**src/rtl/demux3_32b.sv**
```systemverilog
// demux3_32b: registered 1-to-3 stream demultiplexer with per-lane holding registers and saturating discard counter
module demux3_32b #(
  parameter int WIDTH = 32
) (
  input  logic             clock,
  input  logic             reset,
  input  logic [WIDTH-1:0] in_data,
  input  logic [1:0]       control,
  input  logic             in_valid,
  output logic             in_ready,
  output logic [WIDTH-1:0] out0_data,
  output logic [WIDTH-1:0] out1_data,
  output logic [WIDTH-1:0] out2_data,
  output logic [2:0]       out_valid,
  input  logic [2:0]       out_ready,
  output logic [7:0]       drop_count
);
  logic [3:0] blocked;
  logic       accept;
  assign blocked  = {1'b0, out_valid & ~out_ready};
  assign in_ready = !blocked[control];
  assign accept   = in_valid && in_ready;
  always_ff @(posedge clock) begin
    if (reset) begin
      out_valid  <= '0;
      out0_data  <= '0;
      out1_data  <= '0;
      out2_data  <= '0;
      drop_count <= '0;
    end else begin
      for (int i = 0; i < 3; i++)
        if (accept && control == 2'(i)) out_valid[i] <= 1'b1;
        else if (out_ready[i]) out_valid[i] <= 1'b0;
      if (accept && control == 2'd0) out0_data <= in_data;
      if (accept && control == 2'd1) out1_data <= in_data;
      if (accept && control == 2'd2) out2_data <= in_data;
      if (accept && control == 2'd3 && drop_count != 8'hff) drop_count <= drop_count + 8'd1;
    end
  end
endmodule

```
**config.mk**
```make
export PLATFORM = asap7
export DESIGN_NAME = demux3_32b
export DESIGN_NICKNAME = d
export VERILOG_FILES = /design/src/rtl/demux3_32b.sv
export SDC_FILE = /design/constraint.sdc
export NUM_CORES = 1
export LEC_CHECK = 0
export BUFFER_PORTS_ARGS = -buffer_cell BUFx2_ASAP7_75t_R
export CAP_MARGIN = 10
export CORE_MARGIN = 1
export CORE_UTILIZATION = 48
export CORNER = BC
export CTS_CLUSTER_SIZE = 16
export DETAILED_ROUTE_END_ITERATION = 6
export PLACE_DENSITY = 0.75
export SYNTH_ARGS = -nofsm -noshare
export SYNTH_HDL_FRONTEND = slang
export SYNTH_SLANG_ARGS = --single-unit
```
**constraint.sdc**
```tcl
# times in ps, capacitances in fF
create_clock -name clock -period 150 [get_ports clock]
set_input_delay 30 -clock clock [delete_from_list [all_inputs] [get_ports clock]]
set_output_delay 30 -clock clock [all_outputs]
set_load 1 [all_outputs]
```
==> results.md, run 1 <==
* Status: finished with violations
* Violated checks: negative setup slack
* Number of nets in the final layout at between 800 and 900
* RSZ-0062 raised after global routing: yes
* Avg Synthesized Cell Area at 0.1316 um2
* Global-route wire length before repair at approximately 2400 um
* Antenna-violating nets left at 0
* Synth cell count leaders: 109 x INVx1, 107 x DFFHQNx1, 100 x OA211x2, 99 x NAND2x1, 12 x BUFx2
* Hold slack at between 3 and 4 ps
* Share of cells above drive strength 1 at 0.6596
* Number of buffers inserted during clock tree synthesis at 9
* Type of destination of the critical path: output port
* Number of inserted filler cells in the final layout at 584
* Synth cell types at 23
* Die Wd at roughly 14 um
* Floorplan core area at ~130 um2
* Layout Utilization at 0.7479
* DRC Markers at 0
* Starting Density at 0.4942
* Class of the most critical hold timing path: in2reg
* Portion of the post-synthesis area used by sequential elements at 0.4818
* Setup Skew at 3.174 ps
* Share of power burned in registers at 0.518
* Area share of the leading cell type in the synthesized netlist at 0.4818
* Average wire length per cell after detail routing at ~1.9 um
* Cells after synthesis at 492
* Worst R2R Setup Slack at -39 ps
* Maximum number of pins on one net before global-route repair at 56
* Internal power summed over all cells at between 1.5 and 2 mW
* Global Route Usage Sum at 0.1042
* Net Count, Synth at about 530
* Dominant register cell in the synthesized netlist: DFFHQNx1
* Bufs on Longest Clock Path at 2
* Ratio of final minimum period to clock period at 1.398
* H-tree depth at 3
* Slowest-stage cell, CP: DFFHQNx1
* Top fanout value on the critical path at 2
* Estimated wirelength of the detail-placed design at ~950 um
* Cell area after synthesis at 64.76 um2
* Critical setup path kind: reg2out
* Final weighted congestion of routability-driven global placement at 0.5554
* Switching power of the nets at between 0.5 and 0.6 mW
* PD cells at roughly 23,000 nW/um2
* Final WL at around 1700 um
* Crit path top cell by count: BUFx3
* Worst skew pair latency at approximately 49 ps
* Cell row count at 42
* Final-report setup violation count at 116
* Number of endpoints with negative hold slack in the final report at 0
* Worst-case headroom to the max-slew limit at 0.8223
* Most common cell in the netlist: INVx1
* Die area at approximately 190 um2
* Detailed-router iteration count before antenna repair at 3
* Vias per cell at roughly 6.3
* Combinational cell fraction of total power at 0.212
* Crit path required time at approximately 120 ps
* Clk root buf: BUFx4
* Register bit total from synthesis at roughly 110
* Fraction of power spent switching nets at 0.2546
* Leak at about 76 nW
* TritonCTS clock tree: done
* Transition at the pin with the smallest max-transition slack at 56.88 ps
* Final WS setup at -59.70 ps
* Cell types with the largest area share after synthesis: DFFHQNx1 48%, OA211x2 18%, NAND2x1 13%
* Yosys top cell by area: DFFHQNx1
* Peak supply drop at 0.009831 V
* Biggest cell delay along the critical path at about 43 ps
* Critical Path AT at 180 ps
* Crit path cell chain: BUFx3 > OR2x2 > OA211x2 > AO21x1 > BUFx3
* Number of global-route vias before repair at around 5,000
* Max Clock Freq at between 4000 and 5000 MHz
* Total congestion overflow after global routing at 0
* Clock slew at reported path FFs at around 22 ps
* Top-level I/O count at between 100 and 150
* Port buffer count at approximately 150
* Max_cap viols at 0
* Clk pwr share at 0.270
* Antenna Cells at 0
* Total via count after detailed routing at ~5,600
* Final Slew Violations at 0
* Area growth, synth to finish at 51.33%
* Final critical-path required period at 209.7 ps
* 1st-iter DRT viols at ~80
* Number of synthesis warnings at 1
* Die outline height at 13.62 um
* Fraction of registers with async set or reset after synthesis at 0
* # clock sinks at approximately 110
* Startpoint class of the critical path: flop
## final timing paths
kind                         startpoint                          to  cells past startpoint
max reg2reg   out_valid[0]$_SDFFE_PP0P_  out0_data[19]$_SDFFE_PP0P_                      7
max           out_valid[0]$_SDFFE_PP0P_                    in_ready                      5
min                        out_ready[2]   out_valid[2]$_SDFFE_PP0P_                      3
min reg2reg  drop_count[6]$_SDFFE_PP0P_  drop_count[6]$_SDFFE_PP0P_                      2
## routing by layer
metal | wire length (um) | GRT usage | vias up
M1 | - | - | 2189
M2 | 610 | 0.2360 | 2913
M3 | 819 | 0.1971 | 409
M4 | 185 | 0.04111 | 90
M5 | 78 | 0.03862 | 0
M6 | 0 | 0 | 0
M7 | 0 | 0 | -
## timing repair
| action | CTS | global route |
|---|---|---|
| setup buffers | 49 | 69 |
| gates cloned | 17 | 0 |
| hold endpoints to repair | 47 | 35 |
| gates resized for setup | 107 | 38 |
| hold buffers | 20 | 14 |
| setup endpoints to repair | 131 | 176 |
| pin swaps | 34 | 17 |
## stage by stage
stage | cells | power [mW] | setup TNS [ps] | area (um2) | worst slack (ps)
after CTS | 819 | 2.219 | -2647 | 92.31 | -57.40
after global routing | 889 | 2.322 | -3266 | 98.01 | -65.00
after detailed placement | 718 | 1.548 | -1757 | 78.89 | -23.17
after global placement | 718 | 1.544 | -1629 | 78.89 | -19.70
after floorplan | 492 | 1.444 | -608.0 | 66.85 | -8.304
final | 889 | 2.270 | -2845 | 98.01 | -59.70
## flip-flops by register name (all words and copies together), names as in the netlist
name / cells
drop_count: 8
out0_data: 32
out1_data: 32
out2_data: 32
out_valid: 3
## cells by family (layout without fill, tap and decap cells)
family	count (synthesis)	in the layout	share of synthesized area
buffers and inverters	145	458	0.1389
flip-flops	107	107	0.4818
XOR/XNOR	2	2	0.004953
AO/OA/AOI/OAI	112	112	0.2004
AND/OR/NAND/NOR	126	126	0.1740
## worst max-delay path, delay by kind of cell, from the launching register on
kind	cells	cell delay [ps]
DFF	1	43
buffers and inverters	2	31
and+or+nand+nor	1	17
AOI/OAI and AO/OA	2	39
## cells in the final DEF, fill, tap and decap left out
cell / count
BUFx3: 160
BUFx2: 136
DFFHQNx1: 105
OA211x2: 100
INVx1: 99
NAND2x2: 54
NAND2x1: 45
BUFx6f: 28
INVx2: 13
BUFx4: 9
OA21x2: 6
BUFx4f: 6
OR3x1: 5
BUFx12f: 5
NOR2x1: 4
OR4x1: 4
AND3x1: 4
OR4x2: 3
AOI21x1: 3
AND2x2: 3
OR2x2: 2
AO21x1: 2
XNOR2x2: 2
DFFHQNx2: 2
NAND3x1: 1
NOR3x1: 1
AOI211x1: 1
BUFx12: 1
BUFx16f: 1
## cell type report
cell class,instances,area [um2],share of cell area
Clock buffer,15,1.735,0.01770
Inverter,112,5.088,0.05192
Multi-Input combinational cell,240,27.76,0.2832
Sequential cell,107,31.23,0.3187
Tap cell,84,2.449,0.02499
Timing Repair Buffer,331,29.74,0.3035
## power by group through the flow
| stage | Combinational, mW | Clock [mW] | Sequential, mW |
|---|---|---|---|
| final | 0.481 | 0.614 | 1.18 |
| after global routing | 0.500 | 0.644 | 1.18 |
| after CTS | 0.421 | 0.614 | 1.18 |
| after detailed placement | 0.320 | 0 | 1.23 |
| after global placement | 0.317 | 0 | 1.23 |
| after floorplan | 0.221 | 0 | 1.22 |
Note: power is estimated with default switching activity, not from simulation.
==> run 2: changes to the inputs <==
CELL_PAD_IN_SITES_DETAIL_PLACEMENT = 2   (was not set)
CELL_PAD_IN_SITES_GLOBAL_PLACEMENT = 2   (was not set)
CORE_UTILIZATION = 30   (was 48)
==> results.md, run 2 (synthesized netlist as in run 1, its figures left out) <==
* Status: finished with violations
* Violated checks: negative setup slack
* Average wire length per cell after detail routing at around 2.3 um
* Port buffer count at roughly 150
* Post-layout instance count excluding filler cells at 936
* Clk root buf: BUFx4
* Most frequent standard cell in the layout excluding fill and tap cells: BUFx3
* Number of endpoints with negative hold slack in the final report at 0
* Leak at around 80 nW
* Crit path top cell by count: BUFx3
* Die Wd at 16.69 um
* Top-level I/O count at approximately 150
* Registers with the highest flip-flop counts: out0_data: 32 flops, out1_data: 32 flops, out2_data: 32 flops
* Critical register-to-register path startpoint: out_valid[2]$_SDFFE_PP0P_
* # clock sinks at between 100 and 150
* Transition at the pin with the smallest max-transition slack at a little under 50 ps
* PD cells at approximately 24,000 nW/um2
* Type of destination of the critical path: output port
* Top fanout value on the critical path at 2
* TritonCTS clock tree: done
* Most frequent cells in the layout: 198 x BUFx3, 129 x BUFx2, 105 x DFFHQNx1, 100 x OA211x2, 98 x INVx1
* Worst skew pair latency at about 50 ps
* Cell row count at 54
* Final critical-path required period at between 200 and 250 ps
* Final-report setup violation count at approximately 120
* Final Slew Violations at 0
* Total via count after detailed routing at 5,779
* Share of cells above drive strength 1 at 0.6546
* Class of the most critical hold timing path: in2reg
* Number of placed instances with taps included at 749
* Placement Cell Area at 79.99 um2
* Global-route wire length before repair at ~2900 um
* Vias per cell at just over 6
* Crit path required time at ~120 ps
* R2r endpoint: out2_data[20]$_SDFFE_PP0P_
* Critical setup path kind: reg2out
* DRC Markers at 0
* H-tree depth at 3
* Estimated wirelength of the detail-placed design at around 1300 um
* Max_cap viols at 0
* Critical Path Start: out_valid[0]$_SDFFE_PP0P_
* Number of inserted filler cells in the final layout at approximately 1,400
* Bufs on Longest Clock Path at 2
* Ratio of final minimum period to clock period at 1.387
* Die area at 278.6 um2
* Setup Skew at roughly 3.5 ps
* RSZ-0062 raised after global routing: yes
* Worst R2R Setup Slack at -41 ps
* Clock slew at reported path FFs at approximately 23 ps
* Biggest cell delay along the critical path at ~42 ps
* Depth of the most critical reg-to-reg path at 7
* Final WL at 2138 um
* Buf/Inv on CP at 2
* Worst-case headroom to the max-slew limit at 0.8476
* Starting Density at 0.3035
* Startpoint class of the critical path: flop
* Antenna Cells at 0
* Area growth, synth to finish at 54.91%
* Critical Path AT at 178 ps
* Total Power Consumption at approximately 2.4 mW
* Peak supply drop at about 0.0065 V
* Number of buffers inserted during clock tree synthesis at 9
* Final WS setup at -58.08 ps
* Critical path's top delay family: flip-flops
* Floorplan core area at 213.4 um2
* 1st-iter DRT viols at 76
* Slowest-stage cell, CP: DFFHQNx1
* Crit path cell chain: BUFx3 > OR2x2 > OA211x2 > AO21x1 > BUFx3
* Final design instance area without fill at 100.3 um2
* Final weighted congestion of routability-driven global placement at 0.5437
* Detailed-router iteration count before antenna repair at 4
* CP Depth at 5
* Max Clock Freq at just under 5000 MHz
* TNS Setup at -2879 ps
* Number of nets in the final layout at 863
* Number of global-route vias before repair at about 5,500
* Total congestion overflow after global routing at 0
* Worst hold path stage count at 2
* Worst Hold End: out0_data[21]$_SDFFE_PP0P_
* Global Route Usage Sum at 0.08049
* Maximum number of pins on one net before global-route repair at 35
* HP Start: in_data[21]
* Antenna-violating nets left at 0
* Die outline height at 16.69 um
[run 2: cell count changes in the layout (fill, tap and decap cells not counted), moves of 4 or more]
| cell | delta |
|---|---|
| BUFx3 | +38 |
| NAND2x1 | +14 |
| NAND2x2 | -14 |
| BUFx2 | -7 |
| BUFx6f | -7 |
| BUFx4f | -4 |
[run 2: stage by stage]
stage               setup slack (ps)  hold WS [ps]  utilization
floorplan                     -8.304         24.73            -
detailed placement            -26.08         50.51       0.3749
CTS                           -59.33      0.008125       0.4246
global placement              -24.93         49.30       0.3749
global route                  -63.16       -0.3553       0.4702
finish                        -58.08         3.389       0.4702
[run 2: layout make-up]
class                           instances  area [um2]  share of cell area
Timing Repair Buffer                  353       31.33              0.3123
Sequential cell                       107       31.23              0.3113
Multi-Input combinational cell        240       27.13              0.2705
Inverter                              112       5.118             0.05101
Tap cell                              108       3.149             0.03139
Clock buffer                           15       2.289             0.02282
Clock inverter                          1     0.07290           0.0007266
[run 2: worst max path at each step]
| stage | endpoint |
|---|---|
| 2_1_floorplan | out1_data[10]$_SDFFE_PP0P_ |
| 3_3_place_gp | out1_data[4]$_SDFFE_PP0P_ |
| 3_5_place_dp | out1_data[4]$_SDFFE_PP0P_ |
| 4_1_cts | in_ready |
| 5_1_grt | in_ready |
| 6_report | in_ready |
[run 2: per-layer routing]
metal / vias up / wire length (um) / GRT usage
M7: - / 0 / 0
M6: 0 / 0 / 0
M5: 0 / 59 / 0.02184
M4: 75 / 144 / 0.02876
M3: 290 / 1106 / 0.1663
M2: 3181 / 827 / 0.1744
M1: 2233 / - / -
[run 2: power breakdown]
part	internal [mW]	total (mW)	switching [mW]
registers	1.14	1.17	0.0338
logic	0.288	0.493	0.205
clock network	0.402	0.773	0.371
[run 2: timing repair]
action                                  in CTS  in global routing
pin swaps                                    6                 11
hold buffers                                22                 10
endpoints found under the setup margin     141                196
endpoints found under the hold margin       60                 20
cloned                                       8                  5
setup buffers                               55                 73
resized for setup                           42                 81
[run 2: worst register-to-register path, stage by stage, from the launching register on]
cell,delay (ps)
DFFHQNx1,43
BUFx3,16
NOR2x1,9
OR4x2,44
BUFx6f,21
BUFx12f,15
NAND2x1,15
OA211x2,20
==> run 3: changes to the inputs <==
CORE_UTILIZATION = 29   (was 30)
PLACE_DENSITY = 0.73   (was 0.75)
==> results.md, run 3 (synthesized netlist as in run 1, its figures left out) <==
* TritonCTS clock tree: done
* Most frequent cells in the layout: 191 x BUFx3, 113 x BUFx2, 105 x DFFHQNx1, 100 x OA211x2, 98 x INVx1
* Status: finished with violations
* Global Route Usage Sum at 0.08167
* Clock slew at reported path FFs at approximately 23 ps
* Share of power burned in registers at 0.510
* Final WS setup at -65.85 ps
* FF+latch area at between 30 and 40 um2
* Worst skew pair latency at around 51 ps
* 1st-iter DRT viols at 73
* Critical setup path kind: reg2out
* Number of global-route vias before repair at 5,519
* Multi-input gate area at 28.88 um2
* Total via count after detailed routing at between 5,000 and 6,000
* DRC Markers at 0
* # clock sinks at 107
* Most frequent standard cell in the layout excluding fill and tap cells: BUFx3
* Fraction of power spent switching nets at 0.2749
* Global-route wire length before repair at between 2000 and 3000 um
* Port buffer count at ~150
* Number of buffers inserted during clock tree synthesis at 9
* Final-report setup violation count at approximately 120
* Class of the most critical hold timing path: in2reg
* Worst R2R Setup Slack at -36 ps
* Internal power summed over all cells at roughly 1.7 mW
* Max Clock Freq at 4633 MHz
* Clk root buf: BUFx4
* Number of endpoints with negative hold slack in the final report at 0
* Estimated wirelength of the detail-placed design at around 1300 um
* Die outline height at ~17 um
* Hold slack at roughly 5.3 ps
* Clk pwr share at 0.256
* PD cells at between 20,000 and 25,000 nW/um2
* Number of nets in the final layout at 865
* Setup Skew at 4.471 ps
* Maximum number of pins on one net before global-route repair at 34
* Antenna-violating nets left at 0
* RSZ-0062 raised after global routing: yes
* Number of placed instances with taps included at between 700 and 800
* Type of destination of the critical path: output port
* Critical Path AT at about 190 ps
* Total Power Consumption at 2.303 mW
* Share of cells above drive strength 1 at 0.6920
* Combinational cell fraction of total power at 0.234
* Max_cap viols at 0
* Peak supply drop at ~0.0063 V
* Wire length on M2 at approximately 850 um
* Vias per cell at 6.112
* Total congestion overflow after global routing at 0
* Top-level I/O count at about 150
* Floorplan core area at about 220 um2
* Crit path required time at around 120 ps
* WL M3 at 1167 um
* Number of inserted filler cells in the final layout at ~1,400
* Transition at the pin with the smallest max-transition slack at a little under 40 ps
* Bufs on Longest Clock Path at 2
* Die area at roughly 290 um2
* Area growth, synth to finish at 60.47%
* H-tree depth at 3
* Final critical-path required period at between 200 and 250 ps
* Final Slew Violations at 0
* Critical register-to-register path startpoint: out_valid[2]$_SDFFE_PP0P_
* Final WL at approximately 2200 um
* M4 Wirelength at 147 um
* Top fanout value on the critical path at 2
* Leak at 84.41 nW
* Startpoint class of the critical path: flop
* Starting Density at 0.2926
* Cell row count at 55
* Ratio of final minimum period to clock period at 1.439
* Final weighted congestion of routability-driven global placement at slightly above 0.5
* Violated checks: negative setup slack
* Worst slack after detailed placement at -24.21 ps
* Average wire length per cell after detail routing at roughly 2.4 um
* Registers with the highest flip-flop counts: out0_data: 32 flops, out1_data: 32 flops, out2_data: 32 flops
* Post-layout instance count excluding filler cells at between 900 and 1,000
* HP Start: out_ready[2]
* Die Wd at roughly 17 um
* Antenna Cells at 0
* Detailed-router iteration count before antenna repair at 3
* Critical Path Start: out_valid[1]$_SDFFE_PP0P_
* Switching power of the nets at between 0.6 and 0.7 mW
* Worst-case headroom to the max-slew limit at 0.8758
==> run 3: layout make-up <==
cell class	count	share of cell area
clock buffer	11	0.01178
clock inverter	3	0.002806
inverter	112	0.04910
multi-input combinational	240	0.2779
sequential	107	0.3005
tap	110	0.03086
timing repair buffer	355	0.3270
==> run 3: power groups by stage <==
stage / logic (mW) / registers, mW / clock network, mW
CTS: 0.443 / 1.18 / 0.588
detailed placement: 0.334 / 1.23 / 0
floorplan: 0.221 / 1.22 / 0
global route: 0.561 / 1.18 / 0.622
global placement: 0.328 / 1.23 / 0
finish: 0.538 / 1.18 / 0.589
==> run 3: layer usage <==
layer	share of wire	GRT usage
M5	0.032	0.02336
M4	0.066	0.02530
M2	0.38	0.1772
M3	0.52	0.1707
M6	0	0
M7	0	0
==> run 3: metrics by stage <==
| step | area, um2 | TNS [ps] | utilization |
|---|---|---|---|
| after floorplan | 66.85 | -608.0 | - |
| after global placement | 80.39 | -1678 | 0.3632 |
| after detailed placement | 80.39 | -1864 | 0.3632 |
| after CTS | 94.62 | -2587 | 0.4275 |
| after global routing | 103.9 | -3610 | 0.4696 |
| final | 103.9 | -2857 | 0.4696 |
==> run 3: worst max-delay path, cell delays in order, from the launching register on <==
cell	delay [ps]
DFFHQNx1	44
NOR2x1	13
BUFx3	16
NAND2x1	6
OA211x2	26
AO21x1	17
BUFx3	13
==> run 3: path summary, 6_finish.rpt <==
kind,to,depth (start not counted)
worst min register to register,drop_count[6]$_SDFFE_PP0P_,2
worst max-delay path,in_ready,6
worst max register to register,out2_data[13]$_SDFFE_PP0P_,7
worst min-delay path,out_valid[2]$_SDFFE_PP0P_,3
==> run 3: timing repair <==
item                       in CTS  in global routing
resized for setup             112                 94
hold endpoints to repair       75                 11
cloned                         14                  4
setup buffers                  59                 65
setup endpoints to repair     144                192
pin swaps                      25                 21
hold buffers                   29                  5
